Note: the PDK is modified. The flow below ran on IHP SG13G2 with a modified .lib file, in which the cells' delays, pin capacitances and power were randomly rescaled. The results are therefore not those of the original IHP SG13G2. The other PDK files (.lef, .gds, wire RC) are unchanged.

<file path="src/rtl/base_rr_arb_mux_if.sv">
// base_rr_arb_mux_if
//   Bundles the request side and the registered output side of the
//   round-robin arbiter/mux so both ends can be passed as one port.
//
//   Request side (one channel per way, way 0 is the leftmost slice):
//     i_v   [0:ways-1]        per-way request valid
//     i_r   [0:ways-1]        per-way accept, at most one bit set
//     i_d   [0:ways*width-1]  way j data at bits j*width .. j*width+width-1
//   Output side:
//     o_v   1                 output register holds a valid beat
//     o_r   1                 downstream ready
//     o_d   [0:width-1]       registered winning data
//     o_sel [0:ways-1]        one-hot way that produced o_d, zero when idle
//
//   master: the environment (drives requests and downstream ready)
//   slave : the arbiter itself
interface base_rr_arb_mux_if #(
  parameter int width = 1,
  parameter int ways  = 1
);

  logic [0:ways-1]       i_v;
  logic [0:ways-1]       i_r;
  logic [0:ways*width-1] i_d;
  logic                  o_v;
  logic                  o_r;
  logic [0:width-1]      o_d;
  logic [0:ways-1]       o_sel;

  modport master (
    output i_v, i_d, o_r,
    input  i_r, o_v, o_d, o_sel
  );

  modport slave (
    input  i_v, i_d, o_r,
    output i_r, o_v, o_d, o_sel
  );

endinterface

</file>
<file path="src/rtl/base_rr_arb_mux.sv">
// base_or
//   Multi-way OR reducer: ORs `ways` slices of `width` bits down to one
//   slice. When at most one slice is non-zero it behaves as a mux.
//     d  [0:ways*width-1]  way j occupies bits j*width .. j*width+width-1
//     q  [0:width-1]       bitwise OR of all slices
//
// base_rr_arb_mux
//   Round-robin arbiter plus data gate in front of base_or. Each cycle the
//   output stage can load, one requesting way is granted, every other way's
//   data is forced to zero, and the OR of the gated ways is captured in a
//   one-entry valid/ready output register together with the one-hot
//   identity of the winner.
//     clk    clock, all state on the rising edge
//     reset  asynchronous, active-high reset
//     bus    base_rr_arb_mux_if slave modport (requests and output beat)

module base_or #(
  parameter int width = 1,
  parameter int ways  = 1
) (
  input  logic [0:ways*width-1] d,
  output logic [0:width-1]      q
);

  // Fold every way's slice into the result; the caller guarantees that
  // only the granted slice can be non-zero, so this acts as a selector.
  always_comb begin
    q = '0;
    for (int j = 0; j < ways; j++) begin
      q = q | d[j*width +: width];
    end
  end

endmodule

module base_rr_arb_mux #(
  parameter int width = 1,
  parameter int ways  = 1
) (
  input logic           clk,
  input logic           reset,
  base_rr_arb_mux_if.slave bus
);

  localparam int pw = (ways > 1) ? $clog2(ways) : 1;

  logic [pw-1:0]         ptr;
  logic [pw-1:0]         gnt_idx;
  logic [0:ways-1]       gnt;
  logic                  any_gnt;
  logic                  load;
  logic [0:ways*width-1] masked;
  logic [0:width-1]      or_out;
  logic                  o_v_q;
  logic [0:width-1]      o_d_q;
  logic [0:ways-1]       o_sel_q;
  int                    cand;

  // Round-robin search: start one past the last granted way, walk up to
  // ways-1, wrap to 0 and stop at the first requester. The candidate index
  // is wrapped with a subtraction because ptr+off never reaches 2*ways,
  // which keeps non power-of-two way counts correct without a modulo.
  always_comb begin
    gnt     = '0;
    gnt_idx = ptr;
    any_gnt = 1'b0;
    cand    = 0;
    for (int off = 1; off <= ways; off++) begin
      cand = int'(ptr) + off;
      if (cand >= ways) begin
        cand = cand - ways;
      end
      if (!any_gnt && bus.i_v[cand]) begin
        gnt[cand] = 1'b1;
        gnt_idx   = pw'(cand);
        any_gnt   = 1'b1;
      end
    end
  end

  // The output stage can take a new beat when it is empty or being drained
  // this cycle. Accepts are only offered when a load will actually happen,
  // so a stalled output never swallows a request.
  assign load    = !o_v_q || bus.o_r;
  assign bus.i_r = gnt & {ways{load}};

  // Zero every slice except the granted one so the OR reducer sees a
  // one-hot-masked vector and its output equals the winner's data.
  for (genvar j = 0; j < ways; j++) begin : g_mask
    assign masked[j*width +: width] = bus.i_d[j*width +: width] & {width{gnt[j]}};
  end

  base_or #(
    .width (width),
    .ways  (ways)
  ) u_or (
    .d (masked),
    .q (or_out)
  );

  // Output register and round-robin pointer. The pointer only moves on a
  // real grant, so an idle cycle leaves the priority order untouched. Data
  // is held when no way wins, avoiding needless toggling on the data bus.
  always_ff @(posedge clk or posedge reset) begin
    if (reset) begin
      o_v_q   <= 1'b0;
      o_d_q   <= '0;
      o_sel_q <= '0;
      ptr     <= pw'(ways - 1);
    end else if (load) begin
      o_v_q   <= any_gnt;
      o_sel_q <= gnt;
      if (any_gnt) begin
        o_d_q <= or_out;
        ptr   <= gnt_idx;
      end
    end
  end

  assign bus.o_v   = o_v_q;
  assign bus.o_d   = o_d_q;
  assign bus.o_sel = o_sel_q;

endmodule

</file>
<file path="src/flat_wrapper.sv">
// flat-port wrapper written by rule: the top's interface ports become plain ports
module base_rr_arb_mux_flat 
#(
  parameter int width = 1,
  parameter int ways  = 1
)
  (clk, reset, bus_i_v, bus_i_d, bus_o_r, bus_i_r, bus_o_v, bus_o_d, bus_o_sel);
  base_rr_arb_mux_if #(.width(width), .ways(ways)) bus_i ();
  input logic clk;
  input logic reset;
  input wire logic [$bits(bus_i.i_v)-1:0] bus_i_v;
  input wire logic [$bits(bus_i.i_d)-1:0] bus_i_d;
  input wire logic [$bits(bus_i.o_r)-1:0] bus_o_r;
  output wire logic [$bits(bus_i.i_r)-1:0] bus_i_r;
  output wire logic [$bits(bus_i.o_v)-1:0] bus_o_v;
  output wire logic [$bits(bus_i.o_d)-1:0] bus_o_d;
  output wire logic [$bits(bus_i.o_sel)-1:0] bus_o_sel;
  assign bus_i.i_v = bus_i_v;
  assign bus_i.i_d = bus_i_d;
  assign bus_i.o_r = bus_o_r;
  assign bus_i_r = bus_i.i_r;
  assign bus_o_v = bus_i.o_v;
  assign bus_o_d = bus_i.o_d;
  assign bus_o_sel = bus_i.o_sel;
  base_rr_arb_mux #(.width(width), .ways(ways)) u_core (.clk(clk), .reset(reset), .bus(bus_i));
endmodule
</file>
<file path="config.mk">
export PLATFORM = ihp-sg13g2
export DESIGN_NAME = base_rr_arb_mux_flat
export DESIGN_NICKNAME = d
export VERILOG_FILES = /design/src/rtl/base_rr_arb_mux_if.sv /design/src/rtl/base_rr_arb_mux.sv /design/src/flat_wrapper.sv
export SDC_FILE = /design/constraint.sdc
export NUM_CORES = 1
export LEC_CHECK = 0
export ABC_AREA = 1
export BUFFER_PORTS_ARGS = -buffer_cell sg13g2_buf_2
export CORE_AREA = 22 22 85 88
export DETAILED_ROUTE_END_ITERATION = 16
export DIE_AREA = 0 0 107 110
export LIB_FILES = /design/modified/sg13g2_stdcell_typ_1p20V_25C.lib
export PLACE_DENSITY = 0.3
export SYNTH_ARGS = -nofsm -noshare
export SYNTH_HDL_FRONTEND = slang
export SYNTH_SLANG_ARGS = --single-unit
</file>
<file path="constraint.sdc">
create_clock -name clk -period 0.8 [get_ports clk]
set_input_delay 0 -clock clk [delete_from_list [all_inputs] [get_ports clk]]
set_output_delay 0 -clock clk [all_outputs]
set_load 0.05 [all_outputs]
</file>
<file path="ihp-sg13g2_excerpts/config.mk">
# Excerpt of ihp-sg13g2/config.mk
# The design's config.mk overrides what is set with ?=.
export DONT_USE_CELLS += \
sg13g2_lgcp_1 \
sg13g2_sighold \
sg13g2_slgcp_1 \
sg13g2_dfrbp_2
export MIN_ROUTING_LAYER    ?= Metal2
export MAX_ROUTING_LAYER    ?= Metal5
</file>
<file path="ihp-sg13g2_excerpts/tech.lef">
# Excerpt of ihp-sg13g2/lef/sg13g2_tech.lef
LAYER Metal1
  TYPE ROUTING ;
  DIRECTION HORIZONTAL ;
  PITCH 0.42 ;
  WIDTH 0.16 ;
END Metal1
LAYER Metal2
  TYPE ROUTING ;
  DIRECTION VERTICAL ;
  PITCH 0.48 ;
  WIDTH 0.20 ;
END Metal2
LAYER Metal3
  TYPE ROUTING ;
  DIRECTION HORIZONTAL ;
  PITCH 0.42 ;
  WIDTH 0.20 ;
END Metal3
LAYER Metal4
  TYPE ROUTING ;
  DIRECTION VERTICAL ;
  PITCH 0.48 ;
  WIDTH 0.20 ;
END Metal4
LAYER Metal5
  TYPE ROUTING ;
  DIRECTION HORIZONTAL ;
  PITCH 0.42 ;
  WIDTH 0.20 ;
END Metal5
# Excerpt of ihp-sg13g2/lef/sg13g2_stdcell.lef
SITE CoreSite
  CLASS CORE ;
  SIZE 0.48 BY 3.78 ;
END CoreSite
</file>
<file path="ihp-sg13g2_excerpts/setRC.tcl">
# Excerpt of ihp-sg13g2/setRC.tcl
# kohm/um and pF/um, for estimates until the routed wires are extracted.
set_layer_rc -layer Metal2 -resistance 2.53519E-03 -capacitance 1.69121E-04
set_layer_rc -layer Metal3 -resistance 1.54329E-03 -capacitance 1.82832E-04
set_layer_rc -layer Metal4 -resistance 6.31424E-04 -capacitance 1.66454E-04
set_layer_rc -layer Metal5 -resistance 6.84051E-04 -capacitance 8.57431E-05
set_wire_rc -signal -resistance 2.07259E-03 -capacitance 1.73072E-04
set_wire_rc -clock -resistance 2.48603E-03 -capacitance 1.44812E-04
</file>
<file path="ihp-sg13g2_excerpts/modified/cells.lib">
/* Modified .lib (not the original IHP SG13G2 values) */
/* Excerpt of the modified library that the flow read. It holds, for a selection of cell families,
   the type with the most total area after synthesis of run 1. It also covers part of the worst
   setup path after layout of run 1. Some of that path's arcs have their delay table, with only the
   index points near the path's slews and loads. The other tables are samples, cut to their first
   index points. Everything else is left out. */
/* /design/modified/sg13g2_stdcell_typ_1p20V_25C.lib (modified) */
library (sg13g2_stdcell_typ_1p20V_25C) {
  delay_model : table_lookup;
  capacitive_load_unit (1,pf);
  leakage_power_unit : "1pW";
  time_unit : "1ns";
  voltage_unit : "1V";
  nom_voltage : 1.2;
  power_lut_template (POWER_7x7ds1) {
    variable_1 : input_transition_time;
    variable_2 : total_output_net_capacitance;
  }
  lu_table_template (TIMING_DELAY_7x7ds1) {
    variable_1 : input_net_transition;
    variable_2 : total_output_net_capacitance;
  }
  power_lut_template (passive_POWER_7x1ds1) {
    variable_1 : input_transition_time;
  }
  cell (sg13g2_a21oi_1) {
    area : 9.072;
    cell_leakage_power : 62.9624;
    pin (Y) {
      direction : "output";
      function : "!((A1*A2)+B1)";
      timing () {
        related_pin : "A1";
        timing_sense : negative_unate;
        timing_type : combinational;
        cell_rise (TIMING_DELAY_7x7ds1) {
          index_1 ("0.0186, 0.0966");
          index_2 ("0.001, 0.0234");
          values ( \
            "0.0492557, 0.187638", \
            "0.0762802, 0.22172" \
          );
        }
      }
    }
    pin (A1) {
      direction : "input";
      capacitance : 0.0030742;
    }
    pin (A2) {
      direction : "input";
      capacitance : 0.00311048;
    }
    pin (B1) {
      direction : "input";
      capacitance : 0.00293586;
    }
  }
  cell (sg13g2_buf_2) {
    area : 9.072;
    pin (X) {
      direction : "output";
      function : "A";
      timing () {
        related_pin : "A";
        timing_sense : positive_unate;
        timing_type : combinational;
        cell_fall (TIMING_DELAY_7x7ds1) {
          index_1 ("0.0186, 0.0966");
          index_2 ("0.0468, 0.078, 0.1296");
          values ( \
            "0.134825, 0.173477, 0.236704", \
            "0.176164, 0.214909, 0.278098" \
          );
        }
      }
    }
    pin (A) {
      direction : "input";
      capacitance : 0.0024621;
    }
  }
  cell (sg13g2_dfrbpq_1) {
    area : 48.9888;
    cell_leakage_power : 199.101;
    pin (Q) {
      direction : "output";
      function : "IQ";
      timing () {
        related_pin : "CLK";
        timing_sense : non_unate;
        timing_type : rising_edge;
        cell_rise (TIMING_DELAY_7x7ds1) {
          index_1 ("0.0186, 0.0966");
          index_2 ("0.001, 0.0234, 0.039");
          values ( \
            "0.146933, 0.208263, 0.24898", \
            "0.18225, 0.24412, 0.284946" \
          );
        }
      }
    }
    pin (CLK) {
      direction : "input";
      capacitance : 0.00202187;
      internal_power () {
        rise_power (passive_POWER_7x1ds1) {
          index_1 ("0.0186, 0.0966");
          values ( \
            "0.013698, 0.013219" \
          );
        }
      }
    }
    pin (D) {
      direction : "input";
      capacitance : 0.00103632;
    }
    pin (RESET_B) {
      direction : "input";
      capacitance : 0.00371326;
    }
    ff (IQ,IQN) {
      clear : "RESET_B'";
      clocked_on : "CLK";
      next_state : "D";
    }
  }
  cell (sg13g2_inv_1) {
    area : 5.4432;
    cell_leakage_power : 43.4722;
    pin (Y) {
      direction : "output";
      function : "!(A)";
      internal_power () {
        related_pin : "A";
        rise_power (POWER_7x7ds1) {
          index_1 ("0.0186, 0.0966");
          index_2 ("0.001, 0.0234, 0.039");
          values ( \
            "0.00183723, 0.00236256, 0.00235534", \
            "0.00183668, 0.00207013, 0.00216289" \
          );
        }
      }
    }
    pin (A) {
      direction : "input";
      capacitance : 0.00232263;
    }
  }
  cell (sg13g2_inv_2) {
    area : 7.2576;
    pin (Y) {
      direction : "output";
      function : "!(A)";
      timing () {
        related_pin : "A";
        timing_sense : negative_unate;
        timing_type : combinational;
        cell_fall (TIMING_DELAY_7x7ds1) {
          index_1 ("0.0186, 0.0966");
          index_2 ("0.001, 0.0468, 0.078");
          values ( \
            "0.018341, 0.0759669, 0.112525", \
            "0.0362712, 0.124284, 0.164342" \
          );
        }
      }
    }
    pin (A) {
      direction : "input";
      capacitance : 0.00459665;
    }
  }
  cell (sg13g2_nor2_2) {
    area : 10.8864;
    pin (Y) {
      direction : "output";
      function : "!(A+B)";
      timing () {
        related_pin : "B";
        timing_sense : negative_unate;
        timing_type : combinational;
        cell_rise (TIMING_DELAY_7x7ds1) {
          index_1 ("0.0186, 0.0966");
          index_2 ("0.001, 0.0234, 0.039");
          values ( \
            "0.0326139, 0.104283, 0.152224", \
            "0.0541641, 0.139904, 0.188921" \
          );
        }
      }
    }
    pin (A) {
      direction : "input";
      capacitance : 0.00412036;
    }
    pin (B) {
      direction : "input";
      capacitance : 0.00397907;
    }
  }
  cell (sg13g2_nor2b_2) {
    area : 12.7008;
    cell_leakage_power : 133.609;
    pin (Y) {
      direction : "output";
      function : "!(A+!B_N)";
      timing () {
        related_pin : "A";
        timing_sense : negative_unate;
        timing_type : combinational;
        cell_fall (TIMING_DELAY_7x7ds1) {
          index_1 ("0.0186, 0.0966");
          index_2 ("0.001, 0.0468");
          values ( \
            "0.0210548, 0.0800225", \
            "0.0412603, 0.128533" \
          );
        }
      }
      internal_power () {
        related_pin : "B_N";
        rise_power (POWER_7x7ds1) {
          index_1 ("0.0186, 0.0966, 0.174");
          index_2 ("0.001, 0.0468");
          values ( \
            "0.0128042, 0.0135328", \
            "0.0125952, 0.0132973", \
            "0.0125047, 0.0132196" \
          );
        }
      }
    }
    pin (A) {
      direction : "input";
      capacitance : 0.00402687;
    }
    pin (B_N) {
      direction : "input";
      capacitance : 0.00190313;
    }
  }
}
</file>
(results with the modified .lib)
# Use of the excerpt's cells after synthesis of run 1
synth_cell_usage:
  columns: ["lib_cell", "count", "area_um2"]
  rows:
  - ["dfrbpq_1", 3, 147.0]
  - ["inv_1", 5, 27.2]
  - ["nor2b_2", 2, 25.4]
  - ["nor2_2", 1, 10.9]
  - ["a21oi_1", 1, 9.1]
  - ["inv_2", 1, 7.3]
  - ["types not in the excerpt (2)", 3, 23.6]
  - ["all cells", 16, 250.4]

# Worst setup path after layout of run 1, arc by arc
# With extracted wires. A load is pins plus wire; the timer also models wire resistance, so a delay can differ from the table's value at that load.
layout_launch:
  path_kind: "reg2out"
  launch_clk_at_ns: 0.1479
layout_arcs:
  columns: ["lib_cell", "arc", "edges", "input_wire_delay_ns", "input_transition_ns", "fanout", "load_cap_pF", "arc_delay_ns"]
  rows:
  - ["dfrbpq_1", "CLK -> Q", "rise -> rise", 0.0000, 0.0307, 2, 0.0102, 0.1774]
  - ["inv_2", "A -> Y", "rise -> fall", 0.0001, 0.0476, 1, 0.0045, 0.0303]
  - ["nor2_2", "B -> Y", "fall -> rise", 0.0000, 0.0190, 4, 0.0172, 0.0843]
  - ["nor2b_2", "A -> Y", "rise -> fall", 0.0004, 0.0896, 2, 0.0084, 0.0531]
  - ["buf_2", "A -> X", "fall -> fall", 0.0001, 0.0345, 1, 0.0531, 0.1505]
layout_capture:
  arrival_time_ns: 0.6451
  t_required_ns: 0.8000
  slack_ns: 0.1549

(results with the modified .lib)
==> results of run 1 <==
## sequential cells by signal (all words and copies together), names as in the netlist
register / flops
u_core.bus.o_v: 1
u_core.bus.o_sel: 1
u_core.bus.o_d: 1
## metal layers
metal | up-vias | wire length, µm | global-route usage
Metal1 | 70 | - | -
Metal2 | 56 | 311 | 0.0245
Metal3 | 0 | 340 | 0.0143
Metal4 | 0 | 0 | 0
Metal5 | - | 0 | 0
## worst max-delay path, delay by kind of cell, from the launching register on
family / cells / cell delay (ps)
flip-flops: 1 / 180
AND/OR/NAND/NOR: 2 / 130
buffers and inverters: 2 / 180
## kinds of logic (layout without fill, tap and decap cells)
family	after synthesis	in the layout
buffers and inverters	6	18
DFF	3	3
AOI/OAI and AO/OA	1	1
and+or+nand+nor	6	6
## final cells by class
class	instances	area share
flip-flops and latches	3	0.411
repair buffers	8	0.203
multi-input cells	7	0.193
clock buffers	4	0.0964
inverters	6	0.0964
## cells in the final DEF, fill, tap and decap left out, drive strengths merged
master,n
a21oi,1
buf,12
dfrbpq,3
inv,6
nor2,3
nor2b,2
nor3,1
## stage by stage
stage	utilization	total power, mW
5_1_grt	0.0885	0.527
4_1_cts	0.0885	0.512
3_3_place_gp	0.0799	0.354
6_report	0.0885	0.507
3_5_place_dp	0.0799	0.354
2_1_floorplan	-	0.323
## power by group
part / switching, mW / internal (mW) / total (mW)
Sequential: 0.00404 / 0.264 / 0.268
Combinational: 0.0464 / 0.0358 / 0.0822
Clock: 0.0421 / 0.115 / 0.157
## path summary, 6_finish.rpt
| path | slack [ps] | cells past startpoint | endpoint |
|---|---|---|---|
| hold / removal | 40 | 3 | u_core.bus.o_v |
| min in group asynchronous | 90 | 2 | u_core.bus.o_v |
| hold reg to reg | 280 | 2 | u_core.bus.o_sel |
| setup / recovery | 150 | 4 | bus_i_r |
| setup reg to reg | 270 | 5 | u_core.bus.o_d |
| max in group asynchronous | 690 | 2 | u_core.bus.o_d |
==> flow_metrics.env, run 1 <==
export IMPL_drive_above_1_share=0.536
export IMPL_gp_congestion=0.496
export IMPL_slowest_delay_ps=180
export IMPL_worstReg2RegStart="u_core.bus.o_v"
export IMPL_worst_path_max_fanout=4
export IMPL_numCtsBuffers=3
export IMPL_synthMuxAreaShare=0
export IMPL_clk_latency_ps=150
export IMPL_grt_antenna_before_repair=0
export IMPL_setup_tns_ps=0
export IMPL_pre_cts_slack_ps=266
export IMPL_yosysMostFrequentCell="inv_1"
export IMPL_placedCellCount=24
export IMPL_n_fill_cell=329
export IMPL_cts_sink_count=3
export IMPL_ys_warnings_count=1
export IMPL_clock_root_buffer="buf_2"
export IMPL_drc=0
export IMPL_drv_fanout=0
export IMPL_setup_viol_count_final=0
export IMPL_clockBufferDepth=2
export IMPL_path_cells="inv_2, nor2_2, nor2b_2, buf_2"
export IMPL_required_ps=800
export IMPL_cts_tree="done"
export IMPL_die_w_um=107
export IMPL_ys_ff_latch=3
export IMPL_firstDrtPassIters=2
export IMPL_synth_cell_types=8
export IMPL_cts_hold_fix_buffers=0
export IMPL_synth_ff_type="dfrbpq_1"
export IMPL_cp_slowest_cell="dfrbpq_1"
export IMPL_arrival_ps=650
export IMPL_vias=126
export IMPL_cts_resized=0
export IMPL_synth_comb_area_leader="simple AND/OR/NAND/NOR gates"
export IMPL_fin_ws_ps=155
export IMPL_die_area_um2=11800
export IMPL_area_growth_pct=42.8
export IMPL_ios=9
export IMPL_yosys_area_top_type_share=0.587
export IMPL_regArea_um2=147
export IMPL_fin_crit_ps=645
export IMPL_grt_use_total=0.00943
export IMPL_rsz0062_at_grt="no"
export IMPL_nWellTaps=0
export IMPL_grt_first_pass_wirelength_um=936
export IMPL_drv_slew=0
export IMPL_synth_xor_area_share=0
export IMPL_initial_core_util=0.0620
export IMPL_critPathKind="register to primary output"
export IMPL_yosys_area_top_type="dfrbpq_1"
export IMPL_netlist_top_cells_count="5 x inv_1, 3 x dfrbpq_1, 2 x nor2_1, 2 x nor2b_2"
export IMPL_ys_seq_area_frac=0.587
export IMPL_routed_via_density=4.50
export IMPL_synth_simple_area_share=0.239
export IMPL_period_share=0.806
export IMPL_layoutNonFillerInstCount=28
export IMPL_grt_ovfl_total=0
export IMPL_hold_worst_slack_ps=43.5
export IMPL_first_global_vias=148
export IMPL_timing_slew_headroom=0.948
export IMPL_min_from="bus_i_v"
export IMPL_core_rowCount=17
export IMPL_tightest_slew_ps=131
export IMPL_syn_avg_cell_area_um2=15.6
export IMPL_drt_wl_total_um=651
export IMPL_cellPowerDensity_nw_per_um2=1420
export IMPL_wl_per_cell_um=23.3
export IMPL_fmax_mhz=1550
export IMPL_ant_nets=0
export IMPL_max_cap_viol_count=0
export IMPL_fin_worst_skew_ps=3.48
export IMPL_startpoint="u_core.bus.o_v"
export IMPL_post_cts_setup_buffer_count=0
export IMPL_synth_compound_area_frac=0.0362
export IMPL_synth_top_cells_by_area="dfrbpq_1 59%, inv_1 11%, nor2b_2 10%"
export IMPL_htreeDepth=1
export IMPL_place_area_um2=323
export IMPL_synth_cells=16
export IMPL_peakVddDrop_mv=2.45
export IMPL_netlist_area_um2=250
export IMPL_drtIter0Drc=1
export IMPL_crit_path_end_kind="primary output"
export IMPL_die_y_um=110
export IMPL_grt_max_degree=5
export IMPL_syn_nets=21
export IMPL_leakagePower_nw=93.9
export IMPL_finalHoldViolCount=0
export IMPL_port_buffers=8
export IMPL_status="finished, final reports clean"
export IMPL_final_net_count=34
export IMPL_final_area_um2=357
export IMPL_core_area_um2=4040
export IMPL_multiInputGateArea_um2=68.9
export IMPL_diodes=0
export IMPL_path_clk_slew_ps=30
export IMPL_hold_class="input port to register"
export IMPL_startpoint_type="register"
Power figures use the tool's default switching activity.
==> run 2, diff against run 1 <==
- ABC_AREA: 1 -> 0
(results with the modified .lib)
==> run 2 against run 1 <==
Net effect: sequential power increased by 2%; non-clock buffer count unchanged; utilization decreased by 0.58 points; clock skew about the same; final cell count decreased by 25%.
==> flow_metrics.env, run 2 <==
export IMPL_status="finished, final reports clean"
export IMPL_arrival_ps=660
export IMPL_die_area_um2=11800
export IMPL_final_net_count=27
export IMPL_drv_fanout=0
export IMPL_first_global_vias=135
export IMPL_ant_nets=0
export IMPL_crit_path_end_kind="primary output"
export IMPL_yosysMostFrequentCell="dfrbpq_1"
export IMPL_wl_per_cell_um=30.5
export IMPL_grt_first_pass_wirelength_um=921
export IMPL_area_growth_pct=48.4
export IMPL_path_cells="nand2b_2, and2_2, buf_2"
export IMPL_leakagePower_nw=94.8
export IMPL_die_w_um=107
export IMPL_fin_ws_ps=136
export IMPL_timing_slew_headroom=0.946
export IMPL_clock_root_buffer="buf_2"
export IMPL_core_area_um2=4040
export IMPL_netlist_area_um2=225
export IMPL_grt_antenna_before_repair=0
export IMPL_p_total_mw=0.513
export IMPL_synth_cell_types=7
export IMPL_synth_cells=9
export IMPL_rsz0062_at_grt="no"
export IMPL_syn_nets=14
export IMPL_drtIter0Drc=11
export IMPL_yosys_area_top_type_share=0.653
export IMPL_cts_tree="done"
export IMPL_numCtsBuffers=3
export IMPL_hold_worst_slack_ps=47.8
export IMPL_path_clk_slew_ps=30
export IMPL_synth_compound_area_frac=0
export IMPL_post_cts_setup_buffer_count=0
export IMPL_pre_cts_slack_ps=190
export IMPL_ios=9
export IMPL_critPathKind="register to primary output"
export IMPL_cellPowerDensity_nw_per_um2=1540
export IMPL_core_rowCount=17
export IMPL_peakVddDrop_mv=1.88
export IMPL_ys_warnings_count=1
export IMPL_dp_hpwl_um=542
export IMPL_clk_latency_ps=150
export IMPL_port_buffers=8
export IMPL_nWellTaps=0
export IMPL_syn_avg_cell_area_um2=25.0
export IMPL_routed_via_density=4.86
export IMPL_ys_seq_area_frac=0.653
export IMPL_clockBufferDepth=2
export IMPL_initial_core_util=0.0557
export IMPL_grt_max_degree=4
export IMPL_yosys_area_top_type="dfrbpq_1"
export IMPL_firstDrtPassIters=2
export IMPL_required_ps=800
export IMPL_fmax_mhz=1510
export IMPL_drive_above_1_share=0.714
export IMPL_hold_class="input port to register"
export IMPL_synth_top_cells_by_area="dfrbpq_1 65%, mux2_2 8.9%, mux2_1 8.1%"
export IMPL_final_cell_mix="11 x buf_2, 2 x dfrbpq_1"
export IMPL_cp_slowest_cell="dfrbpq_2"
export IMPL_setup_viol_count_final=0
export IMPL_grt_use_total=0.00934
export IMPL_drt_wl_total_um=640
export IMPL_period_share=0.829
export IMPL_slowest_delay_ps=170
export IMPL_startpoint_type="register"
export IMPL_synth_ff_type="dfrbpq_1"
export IMPL_diodes=0
export IMPL_ff2ff_setup_slack_ps=180
export IMPL_synthMuxAreaShare=0.169
export IMPL_cts_sink_count=3
export IMPL_tightest_slew_ps=135
export IMPL_synth_simple_area_share=0.153
export IMPL_gp_congestion=0.481
export IMPL_synth_xor_area_share=0
export IMPL_die_y_um=110
export IMPL_fin_crit_ps=664
export IMPL_worst_path_max_fanout=3
export IMPL_cts_resized=0
export IMPL_htreeDepth=1
export IMPL_synth_comb_area_leader="multiplexers"
export IMPL_cts_hold_fix_buffers=0
export IMPL_final_common_cell="buf_2"
export IMPL_finalHoldViolCount=0
export IMPL_drc=0
export IMPL_fin_worst_skew_ps=3.45
export IMPL_drv_slew=0
export IMPL_crit_family="simple AND/OR/NAND/NOR gates"
export IMPL_ys_ff_latch=3
export IMPL_max_cap_viol_count=0
export IMPL_grt_ovfl_total=0
export IMPL_vias=102
export IMPL_crit_buf_inv=1
## run 2: final timing paths
path	from	endpoint	depth (start not counted)
min in group asynchronous	reset	u_core.bus.o_v	2
worst max-delay path	u_core.bus.o_v	bus_i_r	3
max in group asynchronous	reset	u_core.bus.o_sel	2
worst max register to register	u_core.bus.o_v	u_core.bus.o_d	3
worst min register to register	u_core.bus.o_d	u_core.bus.o_d	1
worst min-delay path	bus_i_d	u_core.bus.o_d	2
## run 2: metrics by stage
stage	instance area, µm²	setup TNS (ps)	std cells	util
2_1_floorplan	227	-6.17	9	-
3_3_place_gp	299	0	17	0.0741
3_5_place_dp	299	0	17	0.0741
4_1_cts	334	0	21	0.0826
5_1_grt	334	0	21	0.0826
6_report	334	0	21	0.0826
## run 2: power breakdown
part | switching, mW | internal [mW]
sequential | 0.00465 | 0.269
clock | 0.0437 | 0.115
combinational | 0.0445 | 0.0365
total | 0.0929 | 0.420
## run 2: cell families after synthesis
kind of cell	Yosys count
DFF	3
muxes	2
buffers and inverters	1
and+or+nand+nor	3
## run 2: area by class of cell
cell class,count,area (µm²)
Fill cell,326,3710
Sequential cell,3,149
Clock buffer,4,34.5
Timing Repair Buffer,8,72.6
Inverter,1,5.44
Multi-Input combinational cell,5,72.6
## run 2: worst register-to-register path, stage by stage (launching register included)
cell and delay, ps:
dfrbpq_2 170, nand2b_2 50, and2_2 130, mux2_1 160
## run 2: per-layer routing
metal / GRT usage / routed length [µm] / vias to the layer above
Metal5: 0 / 0 / -
Metal4: 0 / 0 / 0
Metal1: - / - / 55
Metal3: 0.0252 / 482 / 0
Metal2: 0.0102 / 158 / 47
